**src/rtl/sc_fir_seq_ctrl.sv**
```systemverilog
// -----------------------------------------------------------------------------
// sc_fir_seq_ctrl
//
// Frame sequencer for the stochastic-computing FIR datapath. Each frame it
// takes STRIDE samples (1/2/4) from the source into the tap delay line. It
// then clears the ones-counter, runs one STREAM_LEN-cycle bitstream evaluation
// while stepping the SNG index, and hands the final count out as the result.
// Loading and evaluation never overlap.
//
// Ports:
//   clock, reset_n          rising-edge clock, asynchronous active-low reset
//   enable                  allow a new frame to start (sampled in IDLE and at
//                           the output handshake only)
//   stride_sel[1:0]         00=1, 01=2, 10=4, 11=1; latched in IDLE only
//   in_valid/in_ready       input sample handshake, in_data[N:0]
//   shift_en, shift_data    tap delay line shift strobe and sample
//   sng_idx[N-1:0]          stream cycle index to the SNGs (0 outside RUN)
//   acc_clr, acc_en         ones-counter clear / count enable
//   result_count[N:0]       ones-counter value, 0..STREAM_LEN
//   out_valid/out_ready     result handshake, out_data[N:0], out_primed
//   busy                    sequencer is not idle
// -----------------------------------------------------------------------------
module sc_fir_seq_ctrl #(
    parameter int N          = 12,
    parameter int STREAM_LEN = 4096,
    parameter int TAPS       = 39
) (
    input  logic         clock,
    input  logic         reset_n,
    input  logic         enable,
    input  logic [1:0]   stride_sel,
    input  logic         in_valid,
    input  logic [N:0]   in_data,
    output logic         in_ready,
    output logic         shift_en,
    output logic [N:0]   shift_data,
    output logic [N-1:0] sng_idx,
    output logic         acc_clr,
    output logic         acc_en,
    input  logic [N:0]   result_count,
    output logic         out_valid,
    output logic [N:0]   out_data,
    output logic         out_primed,
    input  logic         out_ready,
    output logic         busy
);

    // The fill counter only needs to reach the largest primed threshold.
    localparam int FILL_MAX = TAPS * 4;
    localparam int FW       = $clog2(FILL_MAX + 1);
    localparam logic [N-1:0]  LAST_IDX = N'(STREAM_LEN - 1);
    localparam logic [FW-1:0] FILL_TOP = FW'(FILL_MAX);

    typedef enum logic [2:0] {
        S_IDLE, S_LOAD, S_CLEAR, S_RUN, S_SETTLE, S_CAPTURE, S_HOLD
    } state_t;

    state_t        state, next_state;
    logic [2:0]    stride;       // latched stride: 1, 2 or 4
    logic [2:0]    sel_stride;   // decoded stride_sel
    logic [2:0]    load_cnt;
    logic [N-1:0]  run_cnt;
    logic [FW-1:0] fill;
    logic [FW-1:0] primed_thr;
    logic          handshake;
    logic          load_done;
    logic          run_done;

    always_comb begin
        case (stride_sel)
            2'b01:   sel_stride = 3'd2;
            2'b10:   sel_stride = 3'd4;
            default: sel_stride = 3'd1;   // 11 is reserved and behaves as 1
        endcase
    end

    always_comb begin
        case (stride)
            3'd2:    primed_thr = FW'(TAPS * 2);
            3'd4:    primed_thr = FILL_TOP;
            default: primed_thr = FW'(TAPS);
        endcase
    end

    assign handshake = in_valid && (state == S_LOAD);
    assign load_done = handshake && ((load_cnt + 3'd1) == stride);
    assign run_done  = (state == S_RUN) && (run_cnt == LAST_IDX);

    // Outputs decoded straight from the state; shift_data is gated so that it
    // reads 0 whenever the sequencer is not loading.
    assign in_ready   = (state == S_LOAD);
    assign shift_en   = handshake;
    assign shift_data = (state == S_LOAD) ? in_data : '0;
    assign sng_idx    = (state == S_RUN) ? run_cnt : '0;
    assign acc_clr    = (state == S_CLEAR);
    assign acc_en     = (state == S_RUN);
    assign busy       = (state != S_IDLE);

    always_ff @(posedge clock or negedge reset_n) begin
        if (!reset_n) begin
            state <= S_IDLE;
        end else begin
            // NOTE: sequential state uses non-blocking assignments so every
            // register samples pre-edge values regardless of block ordering.
            state <= next_state;
        end
    end

    always_comb begin
        // NOTE: default first, so every path assigns next_state and no latch
        // is inferred.
        next_state = state;
        case (state)
            S_IDLE:    if (enable) next_state = S_LOAD;
            S_LOAD:    if (load_done) next_state = S_CLEAR;
            S_CLEAR:   next_state = S_RUN;
            S_RUN:     if (run_done) next_state = S_SETTLE;
            S_SETTLE:  next_state = S_CAPTURE;
            S_CAPTURE: next_state = S_HOLD;
            // out_valid is always set in HOLD, so out_ready alone completes
            // the handshake.
            S_HOLD:    if (out_ready) next_state = enable ? S_LOAD : S_IDLE;
            default:   next_state = S_IDLE;
        endcase
    end

    always_ff @(posedge clock or negedge reset_n) begin
        if (!reset_n) begin
            stride     <= 3'd1;
            load_cnt   <= '0;
            run_cnt    <= '0;
            fill       <= '0;
            out_valid  <= 1'b0;
            out_data   <= '0;
            out_primed <= 1'b0;
        end else begin
            case (state)
                S_IDLE: begin
                    if (enable) begin
                        stride <= sel_stride;
                        // Samples loaded at another stride do not count
                        // towards priming the new one.
                        if (sel_stride != stride) fill <= '0;
                    end
                end
                S_LOAD: begin
                    if (handshake) begin
                        if (fill != FILL_TOP) fill <= fill + FW'(1);
                        load_cnt <= load_done ? 3'd0 : load_cnt + 3'd1;
                    end
                end
                S_RUN: begin
                    run_cnt <= run_done ? '0 : run_cnt + N'(1);
                end
                S_CAPTURE: begin
                    out_data   <= result_count;
                    out_primed <= (fill >= primed_thr);
                    out_valid  <= 1'b1;
                end
                S_HOLD: begin
                    if (out_ready) out_valid <= 1'b0;
                end
                default: ;
            endcase
        end
    end

endmodule

```
**config.mk**
```make
export PLATFORM = ihp-sg13g2
export DESIGN_NAME = sc_fir_seq_ctrl
export DESIGN_NICKNAME = d
export VERILOG_FILES = /design/src/rtl/sc_fir_seq_ctrl.sv
export SDC_FILE = /design/constraint.sdc
export NUM_CORES = 1
export LEC_CHECK = 0
export ABC_AREA = 0
export BUFFER_PORTS_ARGS = -buffer_cell sg13g2_buf_2
export CORE_UTILIZATION = 30
export DETAILED_ROUTE_END_ITERATION = 10
export PLACE_DENSITY = 0.49
export SKIP_CTS_REPAIR_TIMING = 1
export SYNTH_ARGS = -nofsm -noshare
export SYNTH_HDL_FRONTEND = slang
export SYNTH_SLANG_ARGS = --single-unit
```
**constraint.sdc**
```tcl
create_clock -name clock -period 1.7 [get_ports clock]
set_input_delay 0.34 -clock clock [delete_from_list [all_inputs] [get_ports clock]]
set_output_delay 0.34 -clock clock [all_outputs]
set_load 0.05 [all_outputs]
```
=== Word-level counts from Yosys, hierarchy flattened ===
Index checks and enable logic that the tools add are counted.

* Flip-flop bits (word level): 44
* Output and inout port bits: 45

* Add/sub/neg operators: 3
* Order comparisons: 1
* Equal/unequal tests: 21
* Mux-type cells: 19
* Reduce and logical (&&, ||, !) cells: 12

{| class="wikitable"
|+ Operator list
! kind !! count
|-
| 8-bit two-way mux || 4
|-
| 8-bit case mux with 2 select lines || 2
|-
| 12-bit two-way mux || 2
|-
| 3-bit case mux with 7 select lines || 1
|-
| 3-bit two-way mux || 5
|-
| 13-bit two-way mux || 1
|-
| 12-bit by 1-bit adder with 12-bit output, second input constant || 1
|-
| 12-bit == test, second input constant || 1
|-
| 3-bit == test, second input constant || 4
|-
| 3-bit by 2-bit == test with 1-bit output, second input constant || 3
|-
| 8-bit by 1-bit adder with 8-bit output, second input constant || 1
|-
| 8-bit >= comparator || 1
|-
| 2-bit by 1-bit inequality test with 1-bit output, second input constant || 4
|-
| 8-bit inequality test, second input constant || 1
|-
| 2-bit inequality test, second input constant || 3
|-
| 3-bit case mux with 2 select lines || 1
|-
| 2-bit AND reduction || 3
|-
| 5-bit AND reduction || 1
|-
| 4-bit AND reduction || 1
|-
| 2-bit nonzero test || 2
|-
| 3-bit by 1-bit adder with 3-bit output, second input constant || 1
|-
| 3-bit by 1-bit == test with 1-bit output, second input constant || 1
|-
| 3-bit == test || 1
|-
| 1-bit logical AND || 3
|-
| other kinds (7) || 8
|}

=== Logic depth before layout (Yosys ltp) ===
Gate-level depths: netlist (run 1).

* Depth after elaboration: 6
* Depth in mapped cells: 7
* Depth with buffers taken out: 6

=== Worst setup path after synthesis (run 1) ===
No wires, ideal clock.

* Kind: register to output
* Start: register state[1]
* End: output port sng_idx[10]
* Data arrival time: 1061 ps
* Data required time: 1360 ps
* Path slack: 299 ps
* Cell stages (with the launch flop): 7
* Cells stage by stage: dfrbpq_1 > buf_16 > nand3_1 > buf_2 > inv_2 > buf_1 > and2_1

* Word-level cells in the longest chain between the ends: 2

{| class="wikitable"
|+ RTL lines
! item !! line !! source
|-
| start: declaration || 58 || <nowiki>state_t state, next_state;</nowiki>
|-
| start signal: assignment || 105 || <nowiki>state <= next_state;</nowiki>
|-
| 3-bit by 2-bit == test with 1-bit output || -- ||
|-
| via acc_en || 39 || <nowiki>output logic acc_en,</nowiki>
|-
| 12-bit two-way mux || 94 || <nowiki>assign sng_idx = (state == S_RUN) ? run_cnt : '0;</nowiki>
|-
| end: declaration || 37 || <nowiki>output logic [N-1:0] sng_idx,</nowiki>
|}

The timed path passes the listed nets, and every way through them passes these cells.

=== Worst setup path after layout (run 1) ===
* Start: register state[1]
* End: output port shift_data[2]

* Word-level cells in the longest chain between the ends: 2

{| class="wikitable"
|+ RTL lines
! item !! line !! source
|-
| 3-bit by 1-bit == test with 1-bit output || 93 || <nowiki>assign shift_data = (state == S_LOAD) ? in_data : '0;</nowiki>
|-
| 13-bit two-way mux || 93 ||
|-
| end: declaration || 36 || <nowiki>output logic [N:0] shift_data,</nowiki>
|}

Every way passes these cells.

==> results of run 1 <==
-- cells by family after synthesis --
| family | after synthesis | share of synthesized area [%] |
|---|---|---|
| AO/OA/AOI/OAI | 29 | 6.49 |
| XOR/XNOR | 21 | 7.17 |
| buffers and inverters | 24 | 5.76 |
| flip-flops | 44 | 50.7 |
| multiplexers | 17 | 7.26 |
| AND/OR/NAND/NOR | 105 | 22.6 |
-- power groups by stage --
stage               combinational, mW  sequential (mW)  clock, mW
global placement                 1.72             2.13          0
global route                     1.86             2.15      0.500
detailed placement               1.73             2.13          0
floorplan                        1.10             2.37          0
CTS                              1.74             2.11      0.456
finish                           1.72             2.11      0.441
-- state kept, by name (all words and copies together) (netlist names) --
register,cells
run_cnt,12
out_primed,1
stride,3
state,3
out_valid,1
load_cnt,3
out_data,13
fill,8
-- worst reg2reg max path, stage delays in order, from the launching register on --
cell and delay [ns]:
dfrbpq_1 0.19, buf_1 0.17, nand3_1 0.14, buf_1 0.16, nor3_2 0.18, nand4_1 0.16, xnor2_1 0.11
-- final timing paths --
path / slack, ns / endpoint / cells past startpoint
max in group asynchronous: 0.91 / run_cnt[2] / 3
setup / recovery: 0.16 / shift_data[2] / 6
hold reg to reg: 0.30 / run_cnt[11] / 1
hold / removal: 0.30 / run_cnt[11] / 1
setup reg to reg: 0.47 / run_cnt[7] / 6
min in group asynchronous: 0.34 / load_cnt[1] / 1
-- through the flow --
step / instances / setup slack [ns] / area (sq um) / power [mW]
6_report: 337 / 0.162 / 5070 / 4.27
4_1_cts: 337 / 0.0508 / 5060 / 4.30
3_5_place_dp: 324 / 0.313 / 4910 / 3.86
5_1_grt: 337 / 0.0235 / 5070 / 4.51
3_3_place_gp: 324 / 0.367 / 4910 / 3.85
2_1_floorplan: 240 / 0.299 / 4250 / 3.47
-- Yosys cell counts --
cell type	count
buf_1	1
a22oi_1	2
nand2b_1	1
nor2_2	1
o21ai_1	13
nand2_1	16
or2_2	1
nand4_1	3
nor2b_1	6
nand2_2	1
buf_4	3
xor2_1	4
inv_1	14
buf_16	1
nor3_1	6
or3_1	1
nor2_1	17
nor3_2	4
a21o_1	1
a221oi_1	1
and3_1	1
a21oi_1	12
buf_2	2
inv_2	1
mux2_1	17
buf_8	2
xnor2_1	17
or2_1	1
nor4_1	2
nand3_1	16
nor4_2	1
and2_1	26
dfrbpq_1	44
nand2b_2	1
-- cell type report --
class,instances,share of cell area (%)
Sequential cell,44,42.6
Inverter,15,1.65
Clock buffer,9,2.58
Clock inverter,4,0.430
Multi-Input combinational cell,172,36.5
Timing Repair Buffer,93,16.3
-- per-layer routing --
metal / wire length [um] / part of all wire, % / vias up
Metal1: - / - / 1027
Metal4: 49 / 0.60 / 0
Metal2: 4050 / 50 / 841
Metal3: 4060 / 50 / 16
Metal5: 0 / 0 / -
==> flow_summary_export.csv, run 1 <==
group,metric,value,unit
outcome,status,"completed",
floorplan,dieArea,23700,sq um
finish,syn_to_final_growth,19.2,%
finish,layout-drive-gt1-share,30.0,%
global_route,grt_usage,4.94,%
finish,nets,368,
route,vias,1884,
sta,hold_viol_final,0,
floorplan,coreArea,13900,sq um
floorplan,initial_core_util,30.6,%
logic_synthesis,synth_area_leaders,"dfrbpq_1 (51%), mux2_1 (7.3%), xnor2_1 (5.8%)",
global_route,grt_max_degree,9,
finish,fin_util,36.5,%
cts,cts_buffers,9,
pwr,pwr-share-comb,40.2,%
worst_setup_path,startpoint_type,"flip-flop",
pwr,p_switching,1.51,mW
logic_synthesis,ys_ff_latch,44,
floorplan,die_y,154,um
logic_synthesis,synth.avg_cell_area,17.7,sq um
worst_setup_path,arrival,1.20,ns
worst_setup_path,r2r-start,"state[0]",
cts,clkTransAtPathRegs,0.05,ns
pwr,swShare,35.5,%
floorplan,tap_cells,0,
sta,fmax,0.650,GHz
logic_synthesis,synth_area,4250,sq um
route,drt_wl_total,8.16,mm
pwr,p_clk_share,10.3,%
placed_design,dp_hpwl,6.51,mm
pwr,ir_drop,0.00927,V
pwr,p_int,2.75,mW
logic_synthesis,syn_nets,273,
global_route,gr-max-usage-layer,"Metal2",
sta,maxSlewViolCount,0,
logic_synthesis,synth_cell_types,34,
finish,multi_input_area,1850,sq um
global_route,grt_overflow,0,
floorplan,num_io_pins,78,
cts,clkLatencyLatePin,0.24,ns
sta,tns,0,ns
worst_setup_path,path_cells,"nand2b_2 > nor2_1 > buf_2 > buf_2 > and2_1 > buf_2",
pwr,powerDensity,842,nW/um^2
worst_setup_path,crit_required,1.36,ns
route,wl_per_cell,24.2,um
sta,relSlewSlack,88.7,%
placed_design,place.gp.congestion,0.581,
worst_setup_path,cpLargestDelayFamily,"buffers and inverters",
global_route,grt_pass1_wl,13.3,mm
finish,antenna_cells,0,
worst_setup_path,worst-path-max-fanout,8,
route,drc_errors,0,
cts,htree_levels,3,
route,drt_pass1_iterations,5,
logic_synthesis,ys_seq_area_share,50.7,%
sta,tightest_slew,0.283,ns
worst_setup_path,endpoint_kind,"primary output",
min_path,min_path_type,"reg -> reg",
cts,cts_sinks,44,
route,ant_nets,0,
global_route,metal2_usage,11.8,%
logic_synthesis,yosys.area.top_type,"dfrbpq_1",
pwr,pwr-share-seq,49.4,%
finish,fillers,929,
placed_design,portBuffers,77,
global_route,grtUsagemetal4,0,%
floorplan,row_count,31,
sta,rsz0062_at_grt,"false",
sta,fin_skew,0.0102,ns
worst_setup_path,critPathLaunch,"state[1]",
global_route,grt_pass1_vias,2068,
sta,finalCriticalPeriod,1.54,ns
global_route,antenna_found_initial,0,
finish,regArea,2160,sq um
logic_synthesis,synth_top_area_share,50.7,%
floorplan,fp.dieW,154,um
route,drt_iter0_drc,64,
cts,cts_tree,"done",
sta,drv_fanout,0,
global_route,use_metal3,8.31,%
worst_setup_path,critPathSlowestCell,"dfrbpq_1",
sta,post-route-period-util,90.5,%
sta,setup_viol,0,
cts,root_buffer,"buf_4",
worst_setup_path,slowest_delay,0.18,ns
finish,layout_common_cells,"buf_2 (82), dfrbpq_1 (44), and2_1 (26)",
route,vias_per_cell,5.59,
finish,layout_commonest_cell,"buf_2",
min_path,hp-start,"run_cnt[11]",
flow_run,maxCapViolCount,0,
pwr,p_leak,569,nW
sta,hold_slack,0.297,ns
worst_setup_path,crit_buf_inv,3,
cts,cts.path.max_buffers,2,
worst_setup_path,crit_type,"reg -> out",
logic_synthesis,syn_inst,240,
worst_setup_path,crit_top_cell,"buf_2",
logic_synthesis,yosysWarnings,1,
(Power assumes the default switching activity.)
==> inputs of run 2 (changes only) <==
- REMOVE_ABC_BUFFERS: unset -> 1
==> flow_summary_export.csv, run 2 (synthesis results as in run 1) <==
group,metric,value,unit
outcome,status,"completed",
placed_design,place.gp.congestion,0.584,
global_route,grtUsagemetal4,0,%
floorplan,initial_core_util,30.6,%
cts,clkTransAtPathRegs,0.05,ns
worst_setup_path,path_cells,"buf_1 > nand3_1 > inv_2 > buf_1 > and2_1 > buf_2",
worst_setup_path,arrival,1.17,ns
pwr,swShare,35.7,%
worst_setup_path,reg2reg_slack,0.48,ns
sta,fin_skew,0.00311,ns
global_route,gr-max-usage-layer,"Metal2",
floorplan,fp.dieW,154,um
sta,post-route-period-util,88.7,%
flow_run,maxCapViolCount,0,
global_route,grt_overflow,0,
worst_setup_path,slowest_delay,0.19,ns
worst_setup_path,reg2reg_depth,5,
finish,largest-register,"out_data",
worst_setup_path,critPathSlowestCell,"dfrbpq_1",
finish,largest_reg_flops,13,
global_route,antenna_found_initial,0,
cts,clkLatencyLatePin,0.23,ns
floorplan,die_y,154,um
worst_setup_path,crit_buf_inv,4,
finish,largestRegisters,"out_data: 13 flops, run_cnt: 12 flops, fill: 8 flops",
worst_setup_path,crit_type,"reg -> out",
placed_design,dp_hpwl,6.53,mm
route,wl_per_cell,24.3,um
worst_setup_path,crit_top_cell,"buf_1",
finish,design_area,5080,sq um
sta,hold_viol_final,0,
worst_setup_path,startpoint_type,"flip-flop",
route,ant_nets,0,
global_route,grt_pass1_vias,2097,
pwr,ir_drop,0.00761,V
placed_design,portBuffers,77,
finish,antenna_cells,0,
route,vias_per_cell,5.46,
worst_setup_path,crit_required,1.36,ns
worst_setup_path,crit_cells,6,
pwr,pwr-share-comb,40.1,%
pwr,fin_total_pwr,4.27,mW
global_route,metal2_usage,11.9,%
cts,cts.path.max_buffers,2,
finish,layout_common_cells,"buf_2 (78), dfrbpq_1 (44), and2_1 (26)",
worst_setup_path,cpLargestDelayFamily,"buffers and inverters",
floorplan,tap_cells,0,
finish,layout_commonest_cell,"buf_2",
cts,cts_sinks,44,
pwr,powerDensity,842,nW/um^2
min_path,hp-start,"result_count[2]",
cts,root_buffer,"buf_4",
sta,rsz0062_at_grt,"false",
worst_setup_path,worst-path-max-fanout,8,
cts,htree_levels,3,
min_path,min_path_type,"in -> reg",
floorplan,dieArea,23700,sq um
finish,nets,370,
floorplan,num_io_pins,78,
floorplan,row_count,31,
route,drt_iter0_drc,56,
route,drt_wl_total,8.25,mm
worst_setup_path,r2r-start,"state[2]",
worst_setup_path,r2r-end,"fill[1]",
floorplan,coreArea,13900,sq um
min_path,holdPathEnd,"out_data[2]",
sta,maxSlewViolCount,0,
sta,tightest_slew,0.270,ns
placed_design,placed_area,4920,sq um
route,drc_errors,0,
sta,drv_fanout,0,
sta,relSlewSlack,89.2,%
sta,hold_slack,0.298,ns
finish,syn_to_final_growth,19.4,%
worst_setup_path,endpoint_kind,"primary output",
sta,fmax,0.663,GHz
cts,cts_buffers,9,
global_route,grt_pass1_wl,13.2,mm
finish,layout-drive-gt1-share,28.9,%
sta,setup_viol,0,
min_path,holdPathStages,2,
sta,tns,0,ns
global_route,grt_usage,4.94,%
route,vias,1851,
pwr,p_int,2.75,mW
cts,cts_tree,"done",
pwr,p_clk_share,10.5,%
pwr,pwr-share-seq,49.4,%
global_route,use_metal3,8.28,%
pwr,p_leak,573,nW
route,drt_pass1_iterations,4,
sta,finalCriticalPeriod,1.51,ns
global_route,grt_max_degree,9,
pwr,p_switching,1.52,mW
==> run 2: layout make-up <==
class	instances	area (sq um)
Sequential cell	44	2160
Multi-Input combinational cell	172	1850
Inverter	15	83.5
Timing Repair Buffer	95	831
Clock inverter	4	21.8
Clock buffer	9	131
Fill cell	911	8820
==> run 2: how the worst max path moves through the flow <==
stage               startpoint            end  slack [ns]
global placement      state[1]  shift_data[8]        0.42
finish                state[0]    sng_idx[11]        0.19
floorplan             state[1]       shift_en       -0.20
CTS                   state[1]  shift_data[8]        0.13
global route          state[0]    sng_idx[11]        0.04
detailed placement    state[1]  shift_data[8]        0.38
==> run 2: stage by stage <==
stage	util, %	setup WS, ns	instances
after detailed placement	35.4	0.384	326
after global routing	36.5	0.0397	339
after floorplan	-	-0.205	231
after CTS	36.5	0.130	339
final	36.5	0.193	339
after global placement	35.4	0.416	326
==> run 2: power groups by stage <==
stage / Sequential [mW] / Combinational, mW / Clock, mW
finish: 2.11 / 1.71 / 0.448
global placement: 2.13 / 1.73 / 0
CTS: 2.12 / 1.74 / 0.466
detailed placement: 2.14 / 1.72 / 0
floorplan: 2.40 / 0.932 / 0
global route: 2.15 / 1.86 / 0.511
==> run 2: routing by layer <==
metal	wire length, um	share of wire, %
Metal5	0	0
Metal2	4420	54
Metal4	10	0.12
Metal3	3820	46
==> inputs of run 3 (changes only) <==
- ABC_AREA: 0 -> 1
- ABC_CLOCK_PERIOD_IN_PS: unset -> 1700
==> flow_summary_export.csv, run 3 <==
group,metric,value,unit
worst_setup_path,crit_type,"reg -> out",
route,drt_iter0_drc,106,
cts,root_buffer,"buf_4",
worst_setup_path,critPathSlowestCell,"dfrbpq_2",
min_path,holdPathEnd,"run_cnt[10]",
floorplan,die_y,154,um
placed_design,portBuffers,77,
cts,htree_levels,3,
logic_synthesis,synth_area_leaders,"dfrbpq_1 (51%), nand2_1 (9.4%), mux2_1 (5.5%)",
outcome,status,"completed",
route,drt_wl_total,8.55,mm
placed_design,placed_area,5040,sq um
route,metal4WireLength,56,um
pwr,pwr-share-seq,49.0,%
finish,layout_common_cells,"buf_2 (80), nand2_1 (55), dfrbpq_1 (43)",
placed_design,dp_cells,369,
floorplan,num_io_pins,78,
finish,finalNonFillerCells,382,
logic_synthesis,ys_seq_area_share,50.7,%
cts,clkLatencyLatePin,0.23,ns
sta,hold_viol_final,0,
sta,finalCriticalPeriod,1.56,ns
worst_setup_path,worst-path-max-fanout,8,
floorplan,initial_core_util,30.6,%
route,ant_nets,0,
worst_setup_path,startpoint_type,"flip-flop",
logic_synthesis,synth_cell_types,23,
logic_synthesis,yosys.area.top_type,"dfrbpq_1",
min_path,holdPathStages,1,
worst_setup_path,reg2reg_depth,11,
worst_setup_path,r2r-start,"state[0]",
pwr,swShare,36.2,%
route,drc_errors,0,
cts,clkTransAtPathRegs,0.05,ns
logic_synthesis,syn_inst,280,
route,drt_pass1_iterations,4,
floorplan,row_count,31,
logic_synthesis,synth_most_common_cell,"nand2_1",
finish,largestRegisters,"out_data: 13 flops, run_cnt: 12 flops, fill: 8 flops",
global_route,grt_pass1_vias,2133,
sta,relSlewSlack,90.8,%
sta,tightest_slew,0.231,ns
worst_setup_path,crit_top_cell,"buf_2",
logic_synthesis,ys_ff_latch,44,
global_route,grt_usage,5.05,%
placed_design,place.gp.congestion,0.564,
cts,cts_sinks,44,
route,vias,2009,
sta,maxSlewViolCount,0,
pwr,ir_drop,0.0112,V
finish,layout_commonest_cell,"buf_2",
worst_setup_path,reg2reg_slack,0.33,ns
sta,fmax,0.640,GHz
pwr,p_int,2.61,mW
sta,fin_ws,0.138,ns
worst_setup_path,arrival,1.22,ns
logic_synthesis,synth_ff_type,"dfrbpq_1",
finish,syn_to_final_growth,22.2,%
logic_synthesis,synth_area,4250,sq um
sta,post-route-period-util,91.9,%
floorplan,tap_cells,0,
flow_run,maxCapViolCount,0,
logic_synthesis,ys_top_cells_by_count,"nand2_1 (55), dfrbpq_1 (44), inv_1 (32), nor2_1 (27), nor2b_1 (21)",
pwr,pwr-share-comb,40.1,%
route,dr_wl_metal3,4.32,mm
finish,antenna_cells,0,
route,vias_per_cell,5.26,
worst_setup_path,path_cells,"inv_4 > nor2_2 > nand2_1 > buf_2 > buf_2 > nor2b_1 > buf_2",
worst_setup_path,crit_required,1.36,ns
global_route,grt_pass1_wl,13.6,mm
placed_design,dp_hpwl,6.82,mm
pwr,powerDensity,788,nW/um^2
cts,cts_buffers,9,
sta,fin_skew,0.00982,ns
min_path,min_path_type,"reg -> reg",
finish,layout-drive-gt1-share,26.2,%
pwr,p_leak,559,nW
worst_setup_path,r2r-end,"state[2]",
worst_setup_path,cpLargestDelayFamily,"buffers and inverters",
global_route,grt_max_degree,9,
finish,design_area,5200,sq um
placed_design,pre_cts_slack,0.272,ns
logic_synthesis,synth_top_area_share,50.7,%
cts,cts.path.max_buffers,2,
floorplan,coreArea,13900,sq um
sta,rsz0062_at_grt,"false",
global_route,grt_overflow,0,
logic_synthesis,yosysWarnings,1,
sta,drv_fanout,0,
route,wl_metal2,4.17,mm
sta,setup_viol,0,
finish,largest-register,"out_data",
worst_setup_path,endpoint_kind,"primary output",
worst_setup_path,slowest_delay,0.23,ns
floorplan,fp.dieW,154,um
worst_setup_path,crit_buf_inv,4,
logic_synthesis,synth.avg_cell_area,15.2,sq um
cts,cts_tree,"done",
route,wl_per_cell,22.4,um
finish,nets,413,
finish,largest_reg_flops,13,
min_path,hp-start,"run_cnt[10]",
global_route,antenna_found_initial,0,
pwr,p_switching,1.48,mW
floorplan,dieArea,23700,sq um
pwr,p_clk_share,10.9,%
run 3: cell types whose count changed in the layout (fill, tap and decap cells not counted), moves of 3 or more:
cell	change
buf_1	-3
nand3_1	-3
mux2_1	-4
nor2_2	+3
nor3_2	-3
xnor2_1	-5
nor2b_1	+15
nor2_1	+11
a21oi_1	-3
nor3_1	+7
and2_1	-26
nand2_1	+39
inv_1	+18
run 3: worst max-delay path by stage:
stage	start	end	slack [ns]	cells after the start
6_report	state[0]	shift_data[10]	0.14	7
2_1_floorplan	state[0]	run_cnt[10]	-0.16	10
5_1_grt	state[0]	shift_data[8]	0.02	7
4_1_cts	state[0]	shift_data[10]	0.002	7
3_3_place_gp	state[0]	shift_data[3]	0.31	7
3_5_place_dp	state[0]	shift_data[10]	0.27	7
run 3: metrics by stage:
stage | util, % | setup TNS, ns | power, mW | hold WS (ns)
CTS | 37.4 | 0 | 4.14 | 0.288
global route | 37.4 | 0 | 4.34 | 0.276
detailed placement | 36.3 | 0 | 3.69 | 0.274
global placement | 36.3 | 0 | 3.68 | 0.275
finish | 37.4 | 0 | 4.10 | 0.286
floorplan | - | -0.422 | 3.17 | 0.260
run 3: power by group through the flow:
stage,Combinational (mW),Sequential (mW),Clock (mW)
floorplan,0.902,2.27,0
global placement,1.66,2.02,0
detailed placement,1.67,2.02,0
global route,1.80,2.04,0.502
finish,1.64,2.01,0.445
CTS,1.67,2.01,0.459
run 3: final cells by class:
type,count,area (sq um)
Timing Repair Buffer,94,827
Multi-Input combinational cell,197,1870
Clock buffer,9,131
Inverter,34,192
Fill cell,927,8690
Sequential cell,44,2160
Clock inverter,4,21.8
run 3: cell families (layout without fill, tap and decap cells):
group	after synthesis	after routing	share of synthesized area, %
and+or+nand+nor	146	146	28.4
muxes	13	13	5.54
AOI/OAI and AO/OA	24	24	5.20
xor gates and xnor gates	14	14	4.78
buffers and inverters	39	141	5.37
DFF	44	44	50.7
run 3: routing by layer:
layer / global-route usage, % / vias up / part of all wire, %
Metal5: 0 / - / 0
Metal2: 11.7 / 869 / 49
Metal3: 8.81 / 10 / 51
Metal1: - / 1130 / -
Metal4: 0 / 0 / 0.66
